## config.mk

```make
export PLATFORM = ihp-sg13g2
export DESIGN_NAME = ifetch_queue
export DESIGN_NICKNAME = d
export VERILOG_FILES = /design/src/rtl/ifetch_queue.sv
export SDC_FILE = /design/constraint.sdc
export NUM_CORES = 1
export LEC_CHECK = 0
export CAP_MARGIN = 20
export CORE_ASPECT_RATIO = 2
export CORE_MARGIN = 24
export CORE_UTILIZATION = 60
export DETAILED_ROUTE_END_ITERATION = 12
export DONT_BUFFER_PORTS = 1
export GPL_ROUTABILITY_DRIVEN = 1
export GPL_TIMING_DRIVEN = 0
export PLACE_DENSITY = 0.9
export SLEW_MARGIN = 10
export SYNTH_ARGS = -nofsm -noshare
export SYNTH_HDL_FRONTEND = slang
export SYNTH_SLANG_ARGS = --single-unit
export TNS_END_PERCENT = 10
```

## constraint.sdc

```tcl
create_clock -name clk -period 1.6 [get_ports clk]
set_clock_uncertainty 0.15 [all_clocks]
set_input_delay 0.24 -clock clk [delete_from_list [all_inputs] [get_ports clk]]
set_output_delay 0.24 -clock clk [all_outputs]
set_load 0.01 [all_outputs]
```

## src/rtl/ifetch_queue.sv

```systemverilog
// ifetch_queue: fetch PC register plus a DEPTH-entry {pc, instruction} FIFO with a valid/ready head.
// Optional macro IFETCH_BYPASS_EN forwards the ROM straight to decode while the queue is empty.
module ifetch_queue #(
   parameter int          INS_SIZE = 32,
   parameter int          DEPTH    = 4,
   parameter logic [31:0] RESET_PC = 32'd0
) (
   input  logic                    clk,
   input  logic                    rst,
   output logic [31:0]             rom_address,
   input  logic [INS_SIZE-1:0]     rom_out,
   output logic                    ins_valid,
   output logic [INS_SIZE-1:0]     ins_out,
   output logic [31:0]             ins_pc,
   input  logic                    ins_ready,
   input  logic                    redirect,
   input  logic [31:0]             redirect_pc,
   output logic [$clog2(DEPTH):0]  count
);

   localparam int              PW   = $clog2(DEPTH);
   localparam int              CW   = PW + 1;
   localparam logic [CW-1:0]   FULL = CW'(DEPTH);

   logic [31:0]         fpc_q, fpc_d;
   logic [PW-1:0]       rdPtr_q, rdPtr_d;
   logic [PW-1:0]       wrPtr_q, wrPtr_d;
   logic [CW-1:0]       count_q, count_d;
   logic [31:0]         pcMem  [DEPTH];
   logic [INS_SIZE-1:0] insMem [DEPTH];

   logic headValid;
   logic bypass;
   logic pop;
   logic push;
   logic bypassTake;
   logic bufWrite;
   logic bufRead;

`ifdef IFETCH_BYPASS_EN
   assign bypass = (count_q == '0) & ~redirect;
`else
   assign bypass = 1'b0;
`endif

   assign headValid   = (count_q != '0);
   assign ins_valid   = headValid | bypass;
   assign rom_address = fpc_q;
   assign count       = count_q;

   always_comb begin
      ins_out = '0;
      ins_pc  = '0;
      if (bypass) begin
         ins_out = rom_out;
         ins_pc  = fpc_q;
      end else if (headValid) begin
         ins_out = insMem[rdPtr_q];
         ins_pc  = pcMem[rdPtr_q];
      end
   end

   // A forwarded word taken by decode advances the PC but never touches the buffer.
   assign pop        = ins_valid & ins_ready;
   assign push       = ~redirect & ((count_q < FULL) | pop);
   assign bypassTake = bypass & ins_ready;
   assign bufWrite   = push & ~bypassTake;
   assign bufRead    = pop & ~bypassTake;

   always_comb begin
      fpc_d   = fpc_q;
      rdPtr_d = rdPtr_q;
      wrPtr_d = wrPtr_q;
      count_d = count_q;
      if (redirect) begin
         fpc_d   = redirect_pc;
         rdPtr_d = '0;
         wrPtr_d = '0;
         count_d = '0;
      end else begin
         if (push)     fpc_d   = fpc_q + 32'd1;
         if (bufWrite) wrPtr_d = wrPtr_q + PW'(1);
         if (bufRead)  rdPtr_d = rdPtr_q + PW'(1);
         if (bufWrite & ~bufRead)      count_d = count_q + CW'(1);
         else if (~bufWrite & bufRead) count_d = count_q - CW'(1);
      end
   end

   always_ff @(posedge clk or posedge rst) begin
      if (rst) begin
         fpc_q   <= RESET_PC;
         rdPtr_q <= '0;
         wrPtr_q <= '0;
         count_q <= '0;
      end else begin
         fpc_q   <= fpc_d;
         rdPtr_q <= rdPtr_d;
         wrPtr_q <= wrPtr_d;
         count_q <= count_d;
      end
   end

   // Buffer storage is left unreset; count gates every read of it.
   always_ff @(posedge clk) begin
      if (bufWrite) begin
         pcMem[wrPtr_q]  <= fpc_q;
         insMem[wrPtr_q] <= rom_out;
      end
   end

endmodule

```

==> flow_summary.json, run 1 <==
{
  "cts_tree": "done",
  "min_path_type": "in -> reg",
  "cp-startpoint": "rom_address[9]$_DFFE_PP0P_",
  "violations": "setup timing",
  "tightest_slew_ps": 271,
  "yosysTopAreaCellShare": 0.576,
  "num_antenna_cells": 0,
  "final-hold-violation-count": 0,
  "synth_area_leaders": "dfrbpq_1, mux2_1, mux4_1",
  "fmax_mhz": 546,
  "post-route-util": 0.807,
  "dr_total_vias": 10000,
  "die_w_um": 193,
  "rows": 75,
  "worstRegToRegCells": 10,
  "ys_seq_area_frac": 0.576,
  "tapCellCount": 0,
  "arrival_ps": 1800,
  "path_class": "reg -> reg",
  "start_util": 0.613,
  "synth_cells": 968,
  "synthDistinctLibCells": 31,
  "synth.largest_area_cell": "dfrbpq_1",
  "drv_cap": 0,
  "reg2reg_from": "rom_address[9]$_DFFE_PP0P_",
  "num-nets-final": 1504,
  "grt_pass1_wl_um": 85500,
  "grt_max_degree": 11,
  "first_iter_violations": 906,
  "irDropWorstVdd_mv": 9.55,
  "die_area_sq_um": 65000,
  "avgRoutedWirePerCell_um": 43.2,
  "grtUsageTotal": 0.120,
  "cts.sinks": 295,
  "relSlewSlack": 0.892,
  "powerDensity_nw_per_um2": 732,
  "p_leak_uw": 0.881,
  "clk_latency_ps": 270,
  "portBuffers": 0,
  "startpoint_type": "flip-flop",
  "path_max_fanout": 8,
  "synth.avg_cell_area_sq_um": 25.9,
  "drc": 0,
  "cp-endpoint": "rom_address[29]$_DFFE_PP0P_",
  "dr.pass1.iters": 5,
  "dp_hpwl_um": 38000,
  "critical_path_required_ps": 1570,
  "period_minus_slack_ps": 1830,
  "coreArea_sq_um": 41000,
  "fin_crit_sh": 1.14,
  "maxSlewViolCount": 0,
  "h-tree-depth": 3,
  "rsz0062_at_grt": "yes",
  "synth_most_common_cell": "dfrbpq_1",
  "ant_nets": 0,
  "drv_fanout": 0,
  "gp_congestion": 0.531,
  "drive_above_1_share": 0.193,
  "setup_viol": 45,
  "die_height_um": 337,
  "clkTransAtPathRegs_ps": 30,
  "root_buffer": "buf_16",
  "yosys-top-cells-count": "dfrbpq_1, mux2_1, and2_1",
  "synth_warnings": 1,
  "syn_area_sq_um": 25100,
  "rr_endpoint": "rom_address[29]$_DFFE_PP0P_",
  "critPathCaptureType": "flip-flop",
  "dp_worst_setup_slack_ps": -764,
  "ys_ff_latch": 295,
  "ioPinCount": 168,
  "setup_ws_ps": -232,
  "hold_slack_ps": 34.4,
  "viasPerCell": 6.96,
  "antenna_found_initial": 0,
  "finalWirelength_um": 62200,
  "grt-ovfl-total": 0,
  "area_growth_pct": 31.7,
  "grt_pass1_vias": 9934,
  "status": "finished with violations",
  "clk_path_buf_depth": 3,
  "power_uw": 24200,
  "numCtsBuffers": 46,
  "synth_flop_cell": "dfrbpq_1",
  "rrSetupSlack_ps": -230
}
[worst min path at each step]
stage / from / slack, ps / end / depth (start not counted)
floorplan: pcMem[3][11]$_DFFE_PP_ / 110 / pcMem[3][11]$_DFFE_PP_ / 2
global placement: pcMem[3][11]$_DFFE_PP_ / 130 / pcMem[3][11]$_DFFE_PP_ / 2
detailed placement: pcMem[3][11]$_DFFE_PP_ / 140 / pcMem[3][11]$_DFFE_PP_ / 2
CTS: ins_ready / 20 / rdPtr_q[0]$_DFFE_PP0P_ / 3
global route: ins_ready / 10 / rdPtr_q[0]$_DFFE_PP0P_ / 3
finish: ins_ready / 30 / rdPtr_q[0]$_DFFE_PP0P_ / 3
[per-stage QoR]
| step | instance area, sq um | setup TNS, ps | instances |
|---|---|---|---|
| finish | 33100 | -2710 | 1438 |
| global placement | 27000 | -11450 | 1223 |
| detailed placement | 27500 | -163770 | 1292 |
| floorplan | 27000 | 0 | 1223 |
| global route | 33100 | -8430 | 1438 |
| CTS | 32400 | -3150 | 1424 |
[power by group]
| part | internal, uW | switching [uW] |
|---|---|---|
| Sequential | 12700 | 899 |
| Combinational | 2420 | 1480 |
| Clock | 4460 | 2250 |
| Total | 19600 | 4630 |
[logic make-up (layout without fill, tap and decap cells)]
| kind of cell | count (synthesis) | after routing | share of synthesized area |
|---|---|---|---|
| multiplexers | 318 | 318 | 0.281 |
| flip-flops | 295 | 295 | 0.576 |
| AND/OR/NAND/NOR | 175 | 175 | 0.0636 |
| buffers and inverters | 106 | 321 | 0.0455 |
| AO/OA/AOI/OAI | 39 | 39 | 0.0141 |
| XOR/XNOR | 34 | 34 | 0.0197 |
| other | 1 | 256 | 0.000289 |
[what timing repair did]
action | 4_1_cts | 5_1_grt
setup endpoints to repair | 331 | 272
setup buffers | 20 | 15
gates resized for setup | 264 | 74
hold endpoints to repair | 162 | 0
hold buffers | 65 | 0
cloned | 0 | 0
pin swaps | 12 | 19
[final cells by class]
cell class                 count  area [sq um]
timing repair buffer         169          3180
buffer                        97          1630
sequential                   295         14500
clock inverter                 1          5.44
multi-input combinational    566          9670
inverter                       5          27.2
tie                          256          1860
clock buffer                  49          2220
fill                        1127          7900
[metal layers]
layer	up-vias	wire length, um	share of wire	GRT usage
Metal3	599	23100	0.37	0.155
Metal1	4468	-	-	-
Metal4	12	5650	0.091	0.0156
Metal2	4926	33400	0.54	0.330
Metal5	-	55	0.00088	0
[flip-flops by register name, indices dropped and copies added, names as in the netlist]
name,cells
insMem,128
pcMem,128
rom_address,32
count,3
rdPtr_q,2
wrPtr_q,2
[layout by cell type, fill, tap and decap left out, types with 2 or more instances in the layout]
cell	synthesis	final
nor2b_1	4	3
nand4_1	15	15
mux4_1	64	64
dfrbpq_1	295	286
and2_2	0	59
and2_1	71	12
nor2_1	9	8
mux2_1	250	250
a21oi_1	3	3
and4_1	5	5
buf_8	7	62
buf_1	39	52
nand2_1	44	44
o21ai_1	36	36
buf_16	3	77
mux2_2	4	4
buf_4	9	16
nand3_1	10	10
dfrbpq_2	0	9
xnor2_1	11	11
or4_1	3	3
inv_1	5	6
nor4_2	1	5
xor2_1	23	23
nor3_2	1	3
dlygate4sd2_1	2	2
nand2b_1	3	3
buf_2	41	41
dlygate4sd3_1	0	65
tiehi	1	256
[worst max-delay path: stages (launching register included)]
cell      delay (ps)
dfrbpq_1         220
buf_2            170
nand4_1          110
buf_2            110
nor3_2           120
buf_2            130
buf_8             70
buf_8             80
nand4_1          200
xor2_1           180
o21ai_1          150
(Power assumes the default switching activity.)
==> run 2: changes to the inputs <==
--- a/config.mk
+++ b/config.mk
@@ -5,9 +5,8 @@
 export SDC_FILE = /design/constraint.sdc
 export NUM_CORES = 1
 export LEC_CHECK = 0
-export CAP_MARGIN = 20
 export CORE_ASPECT_RATIO = 2
-export CORE_MARGIN = 24
+export CORE_MARGIN = 17
 export CORE_UTILIZATION = 60
 export DETAILED_ROUTE_END_ITERATION = 12
 export DONT_BUFFER_PORTS = 1
==> flow_summary.json, run 2 (synthesis gave the netlist of run 1 again) <==
{
  "status": "finished with violations",
  "ioPinCount": 168,
  "n_fill_cell": 1194,
  "hold_slack_ps": 29.6,
  "final-hold-violation-count": 0,
  "rsz0062_at_grt": "yes",
  "min_from": "ins_ready",
  "relSlewSlack": 0.887,
  "period_minus_slack_ps": 1820,
  "metal3_wirelength_um": 21900,
  "critical_path_required_ps": 1570,
  "p_switching_uw": 4670,
  "drive_above_1_share": 0.186,
  "h-tree-depth": 3,
  "finalWirelength_um": 61300,
  "gp_congestion": 0.505,
  "p_clk_frac": 0.279,
  "final_common_cell": "dfrbpq_1",
  "viasPerCell": 6.85,
  "p_int_uw": 19500,
  "avgRoutedWirePerCell_um": 42.3,
  "drv_fanout": 0,
  "coreArea_sq_um": 41400,
  "cts_tree": "done",
  "path_max_fanout": 8,
  "violations": "setup timing",
  "die_w_um": 179,
  "cts.sinks": 295,
  "worstRegToRegCells": 9,
  "grt-ovfl-total": 0,
  "rr_endpoint": "rom_address[23]$_DFFE_PP0P_",
  "portBuffers": 0,
  "die_height_um": 323,
  "tapCellCount": 0,
  "tightest_slew_ps": 283,
  "clk_path_buf_depth": 3,
  "grt_max_degree": 11,
  "power_uw": 24200,
  "fin_setup_tns_ps": -2380,
  "rows": 76,
  "wl_metal4_um": 4840,
  "hold_path_end": "count[0]$_DFFE_PP0P_",
  "fin_crit_sh": 1.14,
  "arrival_ps": 1780,
  "worstHoldPathCells": 3,
  "swShare": 0.193,
  "setup_ws_ps": -216,
  "grt_pass1_wl_um": 87600,
  "drt-metal2-wl_um": 34500,
  "min_path_type": "in -> reg",
  "final_cell_mix": "dfrbpq_1, tiehi, mux2_1",
  "clkTransAtPathRegs_ps": 30,
  "grtUsageTotal": 0.138,
  "setup_viol": 20,
  "num_antenna_cells": 0,
  "antenna_found_initial": 0,
  "dr.pass1.iters": 5,
  "startpoint_type": "flip-flop",
  "die_area_sq_um": 57700,
  "drv_cap": 0,
  "drc": 0,
  "ant_nets": 0,
  "critPathCaptureType": "flip-flop",
  "irDropWorstVdd_mv": 12.3,
  "p_leak_uw": 0.900,
  "power_frac_comb": 0.160,
  "numCtsBuffers": 46,
  "dp_hpwl_um": 37200,
  "path_class": "reg -> reg",
  "dr_total_vias": 9924,
  "grt_pass1_vias": 10200,
  "rrSetupSlack_ps": -220,
  "reg2reg_from": "rom_address[0]$_DFFE_PP0P_",
  "fmax_mhz": 551,
  "area_growth_pct": 31.5,
  "start_util": 0.607,
  "pwr-share-seq": 0.561,
  "clk_latency_ps": 270,
  "root_buffer": "buf_16",
  "powerDensity_nw_per_um2": 734,
  "maxSlewViolCount": 0,
  "first_iter_violations": 958,
  "num-nets-final": 1515
}
-- run 2: cell types whose count changed in the layout (fill, tap and decap cells not counted), moves of 6 or more --
cell and change:
and2_1 +10, and2_2 -10, buf_1 +14, buf_16 -6, buf_2 -8, buf_4 +7
-- run 2: per-layer routing --
| layer | global-route usage | vias to the layer above | part of all wire |
|---|---|---|---|
| Metal5 | 0 | - | 0.00080 |
| Metal4 | 0.0212 | 7 | 0.079 |
| Metal3 | 0.171 | 534 | 0.36 |
| Metal2 | 0.387 | 4887 | 0.56 |
| Metal1 | - | 4496 | - |
-- run 2: how the worst max path moves through the flow --
stage	cells past startpoint	endpoint	startpoint	slack [ps]
floorplan	7	rom_address[20]$_DFFE_PP0P_	rom_address[5]$_DFFE_PP0P_	170
global placement	7	rom_address[29]$_DFFE_PP0P_	rom_address[5]$_DFFE_PP0P_	-180
detailed placement	11	insMem[3][1]$_DFFE_PP_	count[2]$_DFFE_PP0P_	-780
CTS	16	rom_address[11]$_DFFE_PP0P_	rom_address[7]$_DFFE_PP0P_	-60
global route	9	rom_address[23]$_DFFE_PP0P_	rom_address[12]$_DFFE_PP0P_	-270
finish	9	rom_address[23]$_DFFE_PP0P_	rom_address[0]$_DFFE_PP0P_	-220
-- run 2: through the flow --
step / util / std cells / instance area, sq um / setup slack (ps)
after floorplan: - / 1223 / 27000 / 172
after global placement: 0.651 / 1223 / 27000 / -178
after detailed placement: 0.664 / 1292 / 27500 / -777
after CTS: 0.789 / 1443 / 32600 / -62.6
after global routing: 0.798 / 1449 / 33000 / -269
final: 0.798 / 1449 / 33000 / -216
-- run 2: power by group through the flow --
stage                     Sequential [uW]  Clock, uW  Combinational [uW]
after floorplan                     13200          0                2490
after global placement              13400          0                2880
after detailed placement            13500          0                3040
after CTS                           13500       6660                3630
after global routing                13700       6970                4110
final                               13600       6760                3890
-- run 2: repair_timing --
| item | 4_1_cts | 5_1_grt |
|---|---|---|
| hold endpoints to repair | 161 | 0 |
| gates resized for setup | 269 | 58 |
| hold buffers | 65 | 0 |
| pin swaps | 18 | 24 |
| setup endpoints to repair | 334 | 233 |
| setup buffers | 39 | 16 |
-- run 2: critical path: stages, from the launching register on --
cell	delay, ps
dfrbpq_1	240
buf_4	160
nand2_1	150
nor4_2	190
buf_4	160
buf_8	90
buf_16	70
nand4_1	150
xor2_1	160
o21ai_1	150
-- run 2: area by class of cell --
cell class	count	area [sq um]	share of cell area
plain buffers	97	1610	0.0489
clock buffers	49	2220	0.0674
clock inverters	1	5.44	0.000165
inverters	5	27.2	0.000825
multi-input cells	566	9650	0.293
flip-flops and latches	295	14500	0.439
tie cells	256	1860	0.0563
repair buffers	180	3140	0.0953
==> run 3: changes to the inputs <==
--- a/config.mk
+++ b/config.mk
@@ -5,8 +5,7 @@
 export SDC_FILE = /design/constraint.sdc
 export NUM_CORES = 1
 export LEC_CHECK = 0
-export CORE_ASPECT_RATIO = 2
-export CORE_MARGIN = 17
+export CORE_ASPECT_RATIO = 0.75
 export CORE_UTILIZATION = 60
 export DETAILED_ROUTE_END_ITERATION = 12
 export DONT_BUFFER_PORTS = 1
==> constraint.sdc (replaced) <==
create_clock -name clk -period 2.2 [get_ports clk]
set_clock_uncertainty 0.15 [all_clocks]
set_input_delay 0.33 -clock clk [delete_from_list [all_inputs] [get_ports clk]]
set_output_delay 0.33 -clock clk [all_outputs]
set_load 0.01 [all_outputs]
==> flow_summary.json, run 3 (synthesis gave the netlist of run 1 again) <==
{
  "worstRegToRegCells": 10,
  "critPathCaptureType": "flip-flop",
  "numCtsBuffers": 46,
  "period_minus_slack_ps": 2100,
  "dr_total_vias": 8560,
  "metal3_wirelength_um": 22100,
  "fin_crit_sh": 0.954,
  "num-nets-final": 1479,
  "p_leak_uw": 0.911,
  "grt-ovfl-total": 0,
  "drv_cap": 0,
  "cts.sinks": 295,
  "drc": 0,
  "setup_viol": 0,
  "tapCellCount": 0,
  "rr_endpoint": "rom_address[28]$_DFFE_PP0P_",
  "rows": 46,
  "power_uw": 16600,
  "clkTransAtPathRegs_ps": 30,
  "avgRoutedWirePerCell_um": 34.8,
  "grtUsageTotal": 0.111,
  "final_cell_area_sq_um": 30700,
  "final-hold-violation-count": 0,
  "cts_tree": "done",
  "irDropWorstVdd_mv": 10.0,
  "fmax_mhz": 476,
  "wl_metal4_um": 924,
  "ioPinCount": 168,
  "startpoint_type": "flip-flop",
  "h-tree-depth": 3,
  "tightest_slew_ps": 418,
  "portBuffers": 0,
  "ant_nets": 0,
  "dp_worst_setup_slack_ps": -167,
  "area_growth_pct": 22.4,
  "grt_max_degree": 9,
  "dr.pass1.iters": 5,
  "post-route-util": 0.750,
  "die_w_um": 271,
  "path_class": "reg -> reg",
  "first_iter_violations": 361,
  "status": "completed",
  "reg2reg_from": "rom_address[3]$_DFFE_PP0P_",
  "arrival_ps": 2120,
  "root_buffer": "buf_8",
  "setup_ws_ps": 101,
  "die_height_um": 212,
  "drive_above_1_share": 0.104,
  "final_cell_mix": "dfrbpq_1, tiehi, mux2_1",
  "placed_area_sq_um": 27500,
  "min_path_type": "in -> reg",
  "hold_path_end": "rom_address[6]$_DFFE_PP0P_",
  "min_from": "redirect_pc[6]",
  "rrSetupSlack_ps": 100,
  "start_util": 0.613,
  "hold_slack_ps": 20.4,
  "drv_fanout": 0,
  "drt-metal2-wl_um": 26100,
  "final_common_cell": "dfrbpq_1",
  "critical_path_required_ps": 2220,
  "clk_path_buf_depth": 3,
  "clk_latency_ps": 300,
  "gp_congestion": 0.514,
  "maxSlewViolCount": 0,
  "worstHoldPathCells": 2,
  "viasPerCell": 6.06,
  "coreArea_sq_um": 41000,
  "finalWirelength_um": 49100,
  "antenna_found_initial": 0,
  "grt_pass1_vias": 9452,
  "dp_hpwl_um": 36300,
  "relSlewSlack": 0.833,
  "grt_pass1_wl_um": 73700,
  "die_area_sq_um": 57500,
  "num_antenna_cells": 0,
  "powerDensity_nw_per_um2": 541,
  "path_max_fanout": 8
}
-- run 3: cell count changes in the layout (fill, tap and decap cells not counted), sizes merged --
cell	before	now
dlygate4sd3	65	67
buf	259	221
-- run 3: final cells by class --
type / instances / area (sq um)
buffer: 101 / 1120
sequential: 295 / 14500
inverter: 5 / 27.2
clock inverter: 1 / 5.44
clock buffer: 49 / 2030
tie: 256 / 1860
timing repair buffer: 140 / 1730
multi-input combinational: 566 / 9500
fill: 1482 / 10300
-- run 3: report_power, final --
| part | internal [uW] | switching, uW | total [uW] |
|---|---|---|---|
| clock | 2930 | 1550 | 4490 |
| sequential | 9230 | 568 | 9790 |
| combinational | 1450 | 892 | 2340 |
| total | 13600 | 3010 | 16600 |
-- run 3: repair_timing --
item,in CTS,in global routing
hold endpoints to repair,152,5
resized for setup,21,21
hold buffers,63,4
setup buffers,0,2
cloned,0,0
pin swaps,1,1
setup endpoints to repair,134,181
-- run 3: worst max path at each step --
stage	from	end
2_1_floorplan	rdPtr_q[0]$_DFFE_PP0P_	ins_out[0]
4_1_cts	rom_address[3]$_DFFE_PP0P_	rom_address[28]$_DFFE_PP0P_
6_report	rom_address[3]$_DFFE_PP0P_	rom_address[28]$_DFFE_PP0P_
3_3_place_gp	count[2]$_DFFE_PP0P_	ins_pc[6]
3_5_place_dp	count[2]$_DFFE_PP0P_	insMem[3][28]$_DFFE_PP_
5_1_grt	rom_address[2]$_DFFE_PP0P_	rom_address[28]$_DFFE_PP0P_
-- run 3: through the flow --
step,std cells,setup TNS [ps]
global placement,1223,0
global route,1413,-47.7
finish,1413,0
detailed placement,1294,-4290
floorplan,1223,0
CTS,1407,-24.2
-- run 3: critical path, stage by stage (launching register included) --
cell and delay, ps:
dfrbpq_1 250, buf_16 110, buf_1 170, nand4_1 250
nor4_2 170, buf_2 140, buf_8 80, buf_1 180
nand4_1 190, xor2_1 140, o21ai_1 110
-- run 3: routing by layer --
layer   up-vias  GRT usage  share of wire
Metal5        -          0              0
Metal4        0   0.000973          0.019
Metal3      135      0.184           0.45
Metal2     4037      0.266           0.53
Metal1     4388          -              -
